<file path="src/rtl/dataout_pkg.sv">
// dataout_pkg
// Shared constants, types and helpers for the data-out FIFO slice.
//   DATAOUT_DW     : byte width of the data-out port (fixed at 8)
//   DATAOUT_DEPTH  : default FIFO depth (power of two)
//   dataout_byte_t : one byte of the data-out stream
//   ptr_w(depth)   : pointer width needed to address 'depth' entries
package dataout_pkg;

    localparam int DATAOUT_DW    = 8;
    localparam int DATAOUT_DEPTH = 16;

    typedef logic [7:0] dataout_byte_t;

    function automatic int ptr_w(input int depth);
        return $clog2(depth);
    endfunction

endpackage

</file>
<file path="src/rtl/dataout_fifo_mem.sv">
// dataout_fifo_mem
// DEPTH x DW register array with one synchronous write port and one
// asynchronous read port. There is no reset; contents are only meaningful
// where the owning FIFO has written them.
//   clk   : write clock
//   we    : write enable
//   waddr : write address
//   wdata : write data
//   raddr : read address
//   rdata : read data (combinational from raddr)
module dataout_fifo_mem
    import dataout_pkg::*;
#(
    parameter int DW    = DATAOUT_DW,
    parameter int DEPTH = DATAOUT_DEPTH,
    parameter int AW    = ptr_w(DEPTH)
) (
    input  logic          clk,
    input  logic          we,
    input  logic [AW-1:0] waddr,
    input  logic [DW-1:0] wdata,
    input  logic [AW-1:0] raddr,
    output logic [DW-1:0] rdata
);

    logic [DW-1:0] mem [DEPTH];

    // Storage write port
    always_ff @(posedge clk) begin
        if (we) begin
            mem[waddr] <= wdata;
        end
    end

    // Show-ahead read: the addressed entry is always visible
    assign rdata = mem[raddr];

endmodule

</file>
<file path="src/rtl/dataout_fifo.sv">
// dataout_fifo
// Show-ahead synchronous FIFO feeding the data-out consumer. Upstream pushes
// bytes on a valid/ready port; the oldest byte is presented on data_out with
// ready high and is removed when the consumer asserts read.
//   clk       : single clock, rising edge
//   rst       : synchronous active-high reset
//   in_valid  : write request
//   in_data   : write data
//   in_ready  : FIFO not full; write accepted when in_valid && in_ready
//   ready     : FIFO not empty; data_out is valid
//   read      : pop request from the consumer
//   data_out  : head-of-FIFO byte, 0 when ready is low
//   count     : current occupancy (0..DEPTH)
//   overflow  : sticky, a write was attempted while full
//   underflow : sticky, read was asserted while empty
module dataout_fifo
    import dataout_pkg::*;
#(
    parameter int DW    = DATAOUT_DW,
    parameter int DEPTH = DATAOUT_DEPTH
) (
    input  logic                       clk,
    input  logic                       rst,
    input  logic                       in_valid,
    input  logic [DW-1:0]              in_data,
    output logic                       in_ready,
    output logic                       ready,
    input  logic                       read,
    output logic [DW-1:0]              data_out,
    output logic [$clog2(DEPTH):0]     count,
    output logic                       overflow,
    output logic                       underflow
);

    localparam int AW = ptr_w(DEPTH);
    localparam int CW = AW + 1;

    logic [AW-1:0] wp;
    logic [AW-1:0] rp;
    logic [DW-1:0] mem_rdata;
    logic          push;
    logic          pop;

    // Status comes only from registered occupancy, so neither ready nor
    // in_ready depends combinationally on read or in_valid.
    assign ready    = (count != '0);
    assign in_ready = (count != CW'(DEPTH));

    // When full, in_ready is low so a simultaneous pop cannot make room for
    // the incoming byte in the same cycle; when empty, a read is ignored.
    assign push = in_valid && in_ready;
    assign pop  = read && ready;

    dataout_fifo_mem #(
        .DW    (DW),
        .DEPTH (DEPTH),
        .AW    (AW)
    ) u_mem (
        .clk   (clk),
        .we    (push && !rst),
        .waddr (wp),
        .wdata (in_data),
        .raddr (rp),
        .rdata (mem_rdata)
    );

    // Pointers, occupancy and sticky flags; reset discards any transfer
    // requested in the same cycle.
    always_ff @(posedge clk) begin
        if (rst) begin
            wp        <= '0;
            rp        <= '0;
            count     <= '0;
            overflow  <= 1'b0;
            underflow <= 1'b0;
        end else begin
            if (push) begin
                wp <= wp + AW'(1);
            end
            if (pop) begin
                rp <= rp + AW'(1);
            end
            case ({push, pop})
                2'b10:   count <= count + CW'(1);
                2'b01:   count <= count - CW'(1);
                default: count <= count;
            endcase
            if (in_valid && !in_ready) begin
                overflow <= 1'b1;
            end
            if (read && !ready) begin
                underflow <= 1'b1;
            end
        end
    end

    assign data_out = ready ? mem_rdata : '0;

endmodule

</file>
<file path="config.mk">
export PLATFORM = asap7
export DESIGN_NAME = dataout_fifo
export DESIGN_NICKNAME = d
export VERILOG_FILES = /design/src/rtl/dataout_pkg.sv /design/src/rtl/dataout_fifo_mem.sv /design/src/rtl/dataout_fifo.sv
export SDC_FILE = /design/constraint.sdc
export NUM_CORES = 1
export LEC_CHECK = 0
export BUFFER_PORTS_ARGS = -buffer_cell BUFx4_ASAP7_75t_R
export CORE_MARGIN = 1.5
export CORE_UTILIZATION = 45
export CORNER = TC
export DETAILED_ROUTE_END_ITERATION = 8
export HOLD_SLACK_MARGIN = 8.0
export SETUP_SLACK_MARGIN = 50.0
export SYNTH_ARGS = -nofsm -noshare
export SYNTH_HDL_FRONTEND = slang
export SYNTH_SLANG_ARGS = --single-unit
</file>
<file path="constraint.sdc">
# times in ps, capacitances in fF
create_clock -name clk -period 430 [get_ports clk]
set_input_delay 43 -clock clk [delete_from_list [all_inputs] [get_ports clk]]
set_output_delay 43 -clock clk [all_outputs]
set_load 2 [all_outputs]
</file>
==> metrics list, run 1 <==
- Before antenna repair, the detailed router went through 4 iterations.
- The number of max-slew violations in the final report came to 0.
* Count of routing violations after the opening detailed-route iteration: between 150 and 200
* Setup violators final: 0
- Unrepaired setup endpoints after global routing: true
* Sort of element at the start of the critical path: flop
* DRC violations left: 0
- Average footprint of a synthesized cell: 0.125 sq um
- CTS saw roughly 150 sinks.
* Critical Path AT: 362 ps
- At the worst endpoint, the required time is roughly 390 ps.
- Die area: ~330 sq um
- Via count of the first global-routing pass: between 6000 and 7000
* Register-to-Register Setup Slack: between 50 and 60 ps
- Post-route standard cell area excluding fillers: between 100 and 150 sq um
* Clock Skews: about 5.5 ps
- Critical path class: flop to output port
* Worst setup endpoint: data_out[0]
* Worst Path Max Fanout: 9
- Post-layout power: 1.61 mW
* Clock slew at the register clock pins of the worst setup and hold paths: about 15 ps
* Run status: finished, final reports clean
- The initial utilization of the core area, before any placement, comes to 0.460.
- Buffers placed on the I/O ports in this run total 28.
- Summed over all layers, the routed wires come to about 2.0 mm.
- Number of placed I/O pins: 29
- Buffer depth of the longest clock path: 2
- Leaving out fill and tap cells, the most frequent cells in the layout are DFFHQNx1 (145), AO21x1 (108), NAND2x1 (107).
- The die is around 18 microns wide.
- Inserted Clock Buffers: 17
- Total core area: roughly 220 sq um
- The first global-routing pass estimated about 3.2 mm of wire.
- The number of hold violations in the final report was 0.
- Logic depth of the worst register-to-register path: 11
- In the synthesized netlist, the number of instances is just over 800.
- Syn_nets: 836
- The netlist uses 29 different library cells.
* Relative slew margins: 0.469
* Global placement routability congestion: 0.555
- Routed vias/inst: roughly 7.1
- Half-perimeter wire length of the detailed placement result: 1.22 mm
- Placement Cell Area: roughly 100 sq um
- The worst-case IR drop observed on VDD is ~4300 uV.
- Fraction of layout instances using a drive strength above 1: 0.276
- Maximum capacitance violations: 0
* Final Critical Period: between 400 and 500 ps
* Remaining Overflow, GRT: 0
* TritonCTS clock tree: built
- Post-route ant nets: 0
- Synthesis warning total: 1
- PD cells: between 10000 and 15000 nW/um^2
- CTS Root Cell: BUFx4
- From synthesis to final layout, the design area changed by 9.57%.
- Detailed-route wire length per cell: between 2 and 2.5 microns
- Syn Std Cell Area: about 100 sq um
* Leak Pwr: ~110 nW
* Number of vias after detailed routing: 6781
- Sequential-to-total area share from yosys stat: 0.417
- Worst-skew pair later-pin latency: 83 ps
* Kind of capture point of the worst setup path: output port
- Pin count of the biggest net entering global routing: 33
- Net count, final: 850
- Type of the tightest min-delay check: primary input to flop
* Period utilisation layout: 0.943
- 0 antenna diodes ended up in the layout.
* Endpoint of the worst-slack reg-to-reg timing path: count[3]
- Row Count: 55
- Most frequent standard cell in the layout excluding fill and tap cells: DFFHQNx1
- Derived from the worst setup path, the maximum achievable clock frequency is about 2500 MHz.
- The clock tree synthesis step divided the H-tree into 4 levels.
- In this run the critical register-to-register path is launched from count[1].
- Across every metal layer, demand over resource in global routing totals 0.0756.
* Slew at the pin closest to its max-slew limit: ~170 ps
* Die extent in y: ~18 microns
- The synthesized design contains 147 register bits.
- Adding up every negative setup slack in the final design gives 0 ps.
[where the power goes]
part | total, mW | internal (mW) | switching (mW)
sequential | 0.587 | 0.531 | 0.0558
combinational | 0.617 | 0.354 | 0.263
clock | 0.407 | 0.251 | 0.156
[layer usage]
metal,track usage,share of wire,wire (microns),up-vias
M1,-,-,-,2729
M2,0.178,0.44,893,3770
M3,0.153,0.48,976,249
M4,0.0193,0.054,109,33
M5,0.0173,0.017,35,0
M6,0,0,0,0
M7,0,0,0,-
[repair_timing]
item                                    CTS  global route
gates cloned                              6             1
hold endpoints to repair                118             0
hold buffers                             13             0
pin swaps                                 1             5
setup buffers                             3             6
endpoints found under the setup margin    9             9
gates resized for setup                  12             2
[through the flow]
step                      std cells  hold WS [ps]  worst slack, ps   util
after floorplan                 822          37.7             61.6      -
after global placement          898          51.6             54.6  0.460
after detailed placement        898          52.1             40.1  0.460
after CTS                       951          19.3             24.6  0.500
after global routing            958          17.1             13.6  0.504
final                           958          21.1             24.6  0.504
[synth_stat cells]
cell type,instances,area share
AND5x1,2,0.0023
AND4x1,2,0.0020
AO22x2,1,0.0014
AND2x2,7,0.0060
INVx1,81,0.034
NAND2x1,107,0.091
NOR2x1,96,0.082
OA211x2,59,0.067
OAI21x1,5,0.0057
XOR2x2,1,0.0016
BUFx2,31,0.022
BUFx3,16,0.014
DFFHQNx1,147,0.42
BUFx12f,2,0.0051
OR2x2,3,0.0026
XNOR2x2,3,0.0047
OA21x2,50,0.050
AND3x1,28,0.024
BUFx5,1,0.0011
AO21x1,108,0.092
AND4x2,6,0.0068
BUFx6f,17,0.024
FAx1,2,0.0040
AOI21x1,2,0.0023
AO21x2,5,0.0050
OR4x1,3,0.0030
OR3x1,34,0.029
INVx2,2,0.0011
INVx3,1,0.00071
[kinds of logic after synthesis]
| logic type | count (synthesis) | share of synthesized area |
|---|---|---|
| xor gates and xnor gates | 4 | 0.00624 |
| DFF | 147 | 0.417 |
| buffers and inverters | 151 | 0.102 |
| and+or+nand+nor | 288 | 0.248 |
| adders and majority gates | 2 | 0.00397 |
| AOI/OAI and AO/OA | 230 | 0.223 |
[critical path, cell delays in order (launching register included)]
cell	delay, ps
DFFHQNx3	66
BUFx12f	25
BUFx16f	26
NAND2x1	9
OA211x2	35
AO21x1	27
OA21x2	26
AO21x1	25
BUFx4	30
[worst min-delay path by stage]
stage	cells after the start	start	end
after floorplan	1	rst	count[4]
after global placement	1	u_mem.mem[4][1]	u_mem.mem[4][1]
after detailed placement	1	u_mem.mem[4][0]	u_mem.mem[4][0]
after CTS	3	in_data[3]	u_mem.mem[14][3]
after global routing	3	in_data[3]	u_mem.mem[13][3]
final	3	in_data[3]	u_mem.mem[15][3]
[sequential cells by signal (all words and copies together), names as in the netlist, named ones only]
name / count
overflow: 1
wp: 4
count: 5
u_mem.mem: 128
underflow: 1
rp: 4
[layout make-up]
| type | instances | area (sq um) |
|---|---|---|
| inverter | 84 | 3.75 |
| clock buffer | 26 | 5.19 |
| sequential | 147 | 42.9 |
| multi-input combinational | 524 | 49.7 |
| clock inverter | 5 | 0.365 |
| tap | 110 | 3.21 |
| timing repair buffer | 62 | 7.57 |
| fill | 1132 | 111 |
No activity file was read; power rests on OpenSTA's default activity.
==> inputs of run 2 (changes only) <==
--- a/config.mk
+++ b/config.mk
@@ -11,6 +11,7 @@
 export CORNER = TC
 export DETAILED_ROUTE_END_ITERATION = 8
 export HOLD_SLACK_MARGIN = 8.0
+export RECOVER_POWER = 50
 export SETUP_SLACK_MARGIN = 50.0
 export SYNTH_ARGS = -nofsm -noshare
 export SYNTH_HDL_FRONTEND = slang
==> run 2 against run 1 <==
  * Clock skew decreased by 0.13 ps
  * Sequential share of layout area grew 0.13 points
  * Final cell count unchanged
  * Critical endpoint is now data_out[6]
==> metrics list, run 2 (synthesis gave the netlist of run 1 again) <==
- Antenna Cells: 0
- Summed over all cells, the static leakage comes to about 110 nW.
- The worst setup path is launched from a flop.
- The area growth from synthesis to layout is 9.20%.
- Detailed-route wire length per cell: about 2.1 microns
- The cell sitting at the root of the clock tree is a BUFx4.
- Pin count of the biggest net entering global routing: 33
- Starting utilization of the core area: 0.460
* Count of routing violations after the opening detailed-route iteration: 173
- The library cell used most frequently in the layout, excluding fill and tap cells, is DFFHQNx1.
* Number of clock sinks seen by CTS: between 100 and 150
* Hold path startpoint: in_data[3]
- In this run the tightest slew margin relative to its limit is 0.471.
- The number of hold violations in the final report was 0.
- For this block, wires on M2 add up to a little under 900 microns.
- The worst register-to-register path begins at count[2].
- In this run the tool buffered the top-level ports with 28 buffer cells.
* Minimum setup slack in the final design: roughly 25 ps
- The worst hold path was traced through 3 stages.
- Post-route ant nets: 0
* Endpoint of the worst-slack reg-to-reg timing path: count[3]
- After floorplanning, the core was divided into 55 placement rows.
* Type of the tightest min-delay check: primary input to flop
* Half-perimeter wire length of the detailed placement result: ~1.2 mm
- The tool flagged a number of max-cap violations equal to 0.
* Critical Path AT: roughly 360 ps
- Die area: 328 sq um
- The setup check on the worst reg-to-reg path leaves a slack of 42 ps.
- In this run the horizontal extent of the chip is ~18 microns.
- The finished layout holds ~960 standard cells, fillers aside.
- For this run, the share of the core covered by cells in the final layout is 0.502.
* Inserted Clock Buffers: 17
* Number of vias after detailed routing: 6773
- Period utilisation layout: 0.943
- Unrepaired setup endpoints after global routing: true
- Peak supply drop: roughly 4000 uV
* Worst Path Max Fanout: 27
* Commonest non-fill, non-tap cells in the layout: DFFHQNx1 (145), AO21x1 (109), NAND2x1 (107)
* Number of fillers in the final layout: between 1000 and 1500
- At the end of routability-driven placement, the weighted congestion stood at ~0.56.
- The number of max-slew violations in the final report is 0.
- Power spread over the standard cell area amounts to 14300 nW/um^2.
- Number of placed instances with taps included: ~900
- The first global-routing pass estimated between 3 and 4 mm of wire.
- TritonCTS clock tree: built
- Total M3 wirelength after detailed routing: roughly 980 microns
- Setup violations remaining at the end of the flow were counted as 0.
- The worst setup path is captured at an output port.
* Clock Skews: about 5.4 ps
- Pre-CTS WS: 40.1 ps
* Logic depth of the worst register-to-register path: 11
* Die extent in y: approximately 18 microns
- Buffer depth of the longest clock path: 2
- Net count, final: between 800 and 900
- Wire segments on M4 add up to around 110 microns in the final route.
* Timing-limited maximum frequency: about 2500 MHz
- Clock slew at the register clock pins of the worst setup and hold paths: ~14 ps
- 1st-pass router iterations: 4
* Final total negative setup slack: 0 ps
- Slew at the pin closest to its max-slew limit: roughly 170 ps
- Biggest regs: u_mem.mem: 128 flops, count: 5 flops
- GRT Total Usage: 0.0756
- For the worst-skew pair, the clock arrives at the later sink with an insertion delay of about 83 ps.
* Number of placed I/O pins: 29
- For the finished layout, the period the worst path requires is 405 ps.
- Hold is met by between 20 and 25 ps.
- Global routing finished with a remaining overflow of 0.
* Number of flip-flops under the largest register name: 128
- DRC violations left: 0
* Critical path class: flop to output port
- Largest reg by FF count: u_mem.mem
* Routed vias/inst: between 7 and 8
- The run finished with clean final reports.
- Number of H-tree levels: 4
- Crit path required time: roughly 390 ps
- The number of global-route vias before repair came to 6284.
* Total core area: 224 sq um
* Fraction of layout instances using a drive strength above 1: 0.267
* Aggregate routed wire length: roughly 2.0 mm
- The worst hold path terminates at u_mem.mem[15][3].
run 2: cell types whose count changed in the layout (fill, tap and decap cells not counted):
cell    change
AO22x1      +1
BUFx2       +3
AO21x2      -1
AND2x2      +1
AO22x2      -1
AO21x1      +1
AND4x2      -5
AND2x4      -1
AND5x2      -1
AND4x1      +5
BUFx3       -3
AND5x1      +1
run 2: routing by layer:
metal | track usage | up-vias | part of all wire
M5 | 0.0173 | 0 | 0.017
M2 | 0.178 | 3762 | 0.44
M6 | 0 | 0 | 0
M4 | 0.0193 | 31 | 0.054
M7 | 0 | - | 0
M3 | 0.153 | 251 | 0.49
M1 | - | 2729 | -
run 2: timing repair:
| item | CTS | global route |
|---|---|---|
| pin swaps | 1 | 5 |
| gates cloned | 6 | 1 |
| hold endpoints to repair | 118 | 0 |
| setup buffers | 3 | 6 |
| endpoints found under the setup margin | 9 | 9 |
| hold buffers | 13 | 0 |
| gates resized for setup | 12 | 2 |
run 2: through the flow:
stage	power (mW)	instance area, sq um
CTS	1.60	112
floorplan	1.06	103
global placement	1.15	103
detailed placement	1.16	103
global route	1.65	112
finish	1.60	112
run 2: worst max-delay path: stages, from the launching register on:
cell	delay (ps)
DFFHQNx3	66
BUFx12f	25
BUFx12f	29
NAND2x1	11
OA211x2	36
AO21x1	24
OA21x2	25
AO21x1	21
BUFx4	28
run 2: worst max path at each step:
stage | slack (ps) | endpoint | cells after the start | from
3_5_place_dp | 40 | count[3] | 11 | count[4]
4_1_cts | 25 | data_out[5] | 8 | flop
5_1_grt | 14 | data_out[3] | 7 | flop
3_3_place_gp | 55 | count[3] | 11 | count[4]
6_report | 25 | data_out[6] | 8 | flop
2_1_floorplan | 62 | count[3] | 11 | count[4]
run 2: where the power goes:
part           internal [mW]  switching [mW]  total, mW
Clock                  0.251           0.157      0.408
Combinational          0.348           0.262      0.610
Sequential             0.531          0.0547      0.586
Total                   1.13           0.474       1.60
run 2: final cells by class:
type | count | area, sq um | area share
clock buffers | 26 | 5.19 | 0.0462
well taps | 110 | 3.21 | 0.0286
repair buffers | 62 | 7.52 | 0.0670
multi-input cells | 524 | 49.4 | 0.439
clock inverters | 5 | 0.365 | 0.00325
flip-flops and latches | 147 | 42.9 | 0.382
inverters | 84 | 3.75 | 0.0334
==> inputs of run 3 (changes only) <==
--- a/config.mk
+++ b/config.mk
@@ -11,7 +11,7 @@
 export CORNER = TC
 export DETAILED_ROUTE_END_ITERATION = 8
 export HOLD_SLACK_MARGIN = 8.0
-export RECOVER_POWER = 50
+export RECOVER_POWER = 25
 export SETUP_SLACK_MARGIN = 50.0
 export SYNTH_ARGS = -nofsm -noshare
 export SYNTH_HDL_FRONTEND = slang
==> run 3 against run 2 <==
  * Via count about the same
  * Die area unchanged
  * Total power increased by 0.12%
  * Flip-flop and latch count unchanged
  * Setup slack about the same
  * Global-route usage unchanged
  * Register-to-register slack improved by 3 ps
  * Sequential share of layout area about the same
  * First-iteration DRC count decreased by 2.3%
  * Clock power about the same
  * Final cell count unchanged
  * Routed wire length unchanged
  * Critical path type unchanged
==> metrics list, run 3 (synthesis gave the netlist of run 1 again) <==
- For this run, the total global-route usage over all layers was measured as 0.0756.
- Number of H-tree levels: 4
- For this block, the via count after detailed routing is roughly 6800.
- Row Count: 55
- Critical path class: flop to output port
- The number of global-route vias before repair came to 6284.
- Die W: roughly 18 microns
- For this design, the slowest cell found on the critical path is DFFHQNx3.
* Critical Path AT: between 300 and 400 ps
* PD cells: about 14000 nW/um^2
- Based on the critical path, the design can be clocked at up to approximately 2500 MHz.
- Minimum setup slack in the final design: 24.7 ps
- Hold path cells: 3
- Kind of capture point of the worst setup path: output port
- Counting cells, the worst reg-to-reg path comes to 11.
* Cell-by-cell trace of the critical path: BUFx12f, BUFx12f, NAND2x1, OA211x2, AO21x1, OA21x2, AO21x1, BUFx4
- Number of port buffers: 28
- Largest reg by FF count: u_mem.mem
- Post-route M2 wirelength: between 800 and 900 microns
- At the later pin of the worst-skew pair, clock insertion delay measures just over 80 ps.
- Remaining Overflow, GRT: 0
- Number of endpoints with negative hold slack in the final report: 0
* Net count, final: 850
* Unrepaired setup endpoints after global routing: true
- The repair_antennas step left the layout with diodes totalling 0.
- In this run the number of cells on the critical path is 8.
* CTS Root Cell: BUFx4
- Starting utilization of the core area: 0.460
* Max stage delay on crit path: approximately 66 ps
- Routability-driven placement finished with a final weighted congestion of ~0.56.
* Relative slew margins: 0.471
- Clock Skews: approximately 5.4 ps
* Setup violators final: 0
- The min-delay analysis places its worst path in the category primary input to flop.
- The die covers 328 sq um.
- 1st-pass router iterations: 4
- Aggregate routed wire length: approximately 2.0 mm
- Category of cells accounting for the largest share of critical-path delay: compound AO/OA/AOI/OAI gates
- Inserted Clock Buffers: 17
- Entering global routing, the biggest net connects 33 pins.
* Number of placed I/O pins: 29
- Using the TritonRoute via totals, the vias-per-cell ratio works out to 7.08.
* Detailed-route wire length per cell: 2.11 microns
* Wire length of the first global-routing pass: 3.15 mm
- Max-cap violations in this run came to 0.
- Total core area: 224 sq um
* Final max-slew violation count: 0
- The worst path needs about 410 ps of the cycle, external delays included.
- Commonest non-fill, non-tap cells in the layout: DFFHQNx1 (145), AO21x1 (109), NAND2x1 (107)
* Count of routing violations after the opening detailed-route iteration: approximately 170
- Crit path required time: a little under 400 ps
- Period utilisation layout: 0.943
- Timing analysis after detailed placement gives a worst setup slack of about 40 ps.
* Leak Pwr: 106 nW
- Final total negative setup slack: 0 ps
- Slew at the pin closest to its max-slew limit: ~170 ps
- Post-route ant nets: 0
- Total length of routed M4 wires: between 100 and 150 microns
* Run status: finished, final reports clean
* Biggest regs: u_mem.mem: 128 flops, count: 5 flops
* Sort of element at the start of the critical path: flop
- After clock tree synthesis, the clock-pin slew on the worst setup and hold paths is between 10 and 15 ps.
- Number of flip-flops under the largest register name: approximately 130
* Fraction of layout instances using a drive strength above 1: 0.267
* DRC violations left: 0
* Number of clock sinks seen by CTS: ~150
- The critical path contains buffers and inverters numbering 3 combined.
* Area delta synth->final: 9.26%
* Die extent in y: roughly 18 microns
* Peak supply drop: approximately 4000 uV
* TritonCTS clock tree: built
- Summed over all nets, wire length on M3 after detailed routing comes to 984 microns.
- Half-perimeter wire length of the detailed placement result: between 1 and 1.5 mm
* Most frequent standard cell in the layout excluding fill and tap cells: DFFHQNx1
* Buffer depth of the longest clock path: 2
* Worst Path Max Fanout: 27
run 3: cell types whose count changed in the layout (fill, tap and decap cells not counted):
cell	delta
AND2x2	-1
AND2x4	+1
run 3: metal layers:
metal | vias up | GRT usage | part of all wire
M1 | 2729 | - | -
M2 | 3771 | 0.178 | 0.44
M3 | 248 | 0.153 | 0.49
M4 | 31 | 0.0193 | 0.053
M5 | 0 | 0.0173 | 0.017
M6 | 0 | 0 | 0
M7 | - | 0 | 0
run 3: what timing repair did:
item,in CTS,in global routing
endpoints found under the hold margin,118,0
setup buffers,3,6
gates cloned,6,1
pin swaps,1,5
hold buffers,13,0
gates resized for setup,12,2
endpoints found under the setup margin,9,9
run 3: power by group:
part	internal [mW]	leakage, nW	switching, mW
sequential	0.531	32.4	0.0547
clock	0.251	8.07	0.157
combinational	0.349	65.7	0.263
run 3: per-stage QoR:
| step | instance area [sq um] | utilization | hold WS, ps | power (mW) | std cells |
|---|---|---|---|---|---|
| floorplan | 103 | - | 37.7 | 1.06 | 822 |
| global placement | 103 | 0.460 | 51.6 | 1.15 | 898 |
| detailed placement | 103 | 0.460 | 52.1 | 1.16 | 898 |
| CTS | 112 | 0.500 | 19.3 | 1.60 | 951 |
| global route | 112 | 0.502 | 17.1 | 1.66 | 958 |
| finish | 112 | 0.502 | 21.5 | 1.61 | 958 |
run 3: final timing paths:
check	start	endpoint	slack [ps]
min	in_data[3]	u_mem.mem[15][3]	21
max reg2reg	count[2]	count[3]	45
max	flop	data_out[6]	25
min reg2reg	u_mem.mem[4][0]	u_mem.mem[4][0]	52
run 3: layout make-up:
class                      count  area, sq um
fill                        1136          111
inverter                      84         3.75
clock inverter                 5        0.365
sequential                   147         42.9
multi-input combinational    524         49.4
tap                          110         3.21
clock buffer                  26         5.19
timing repair buffer          62         7.52
run 3: tightest hold or removal path, stage by stage:
cell	delay, ps
BUFx2	15
BUFx4	33
AO21x1	26
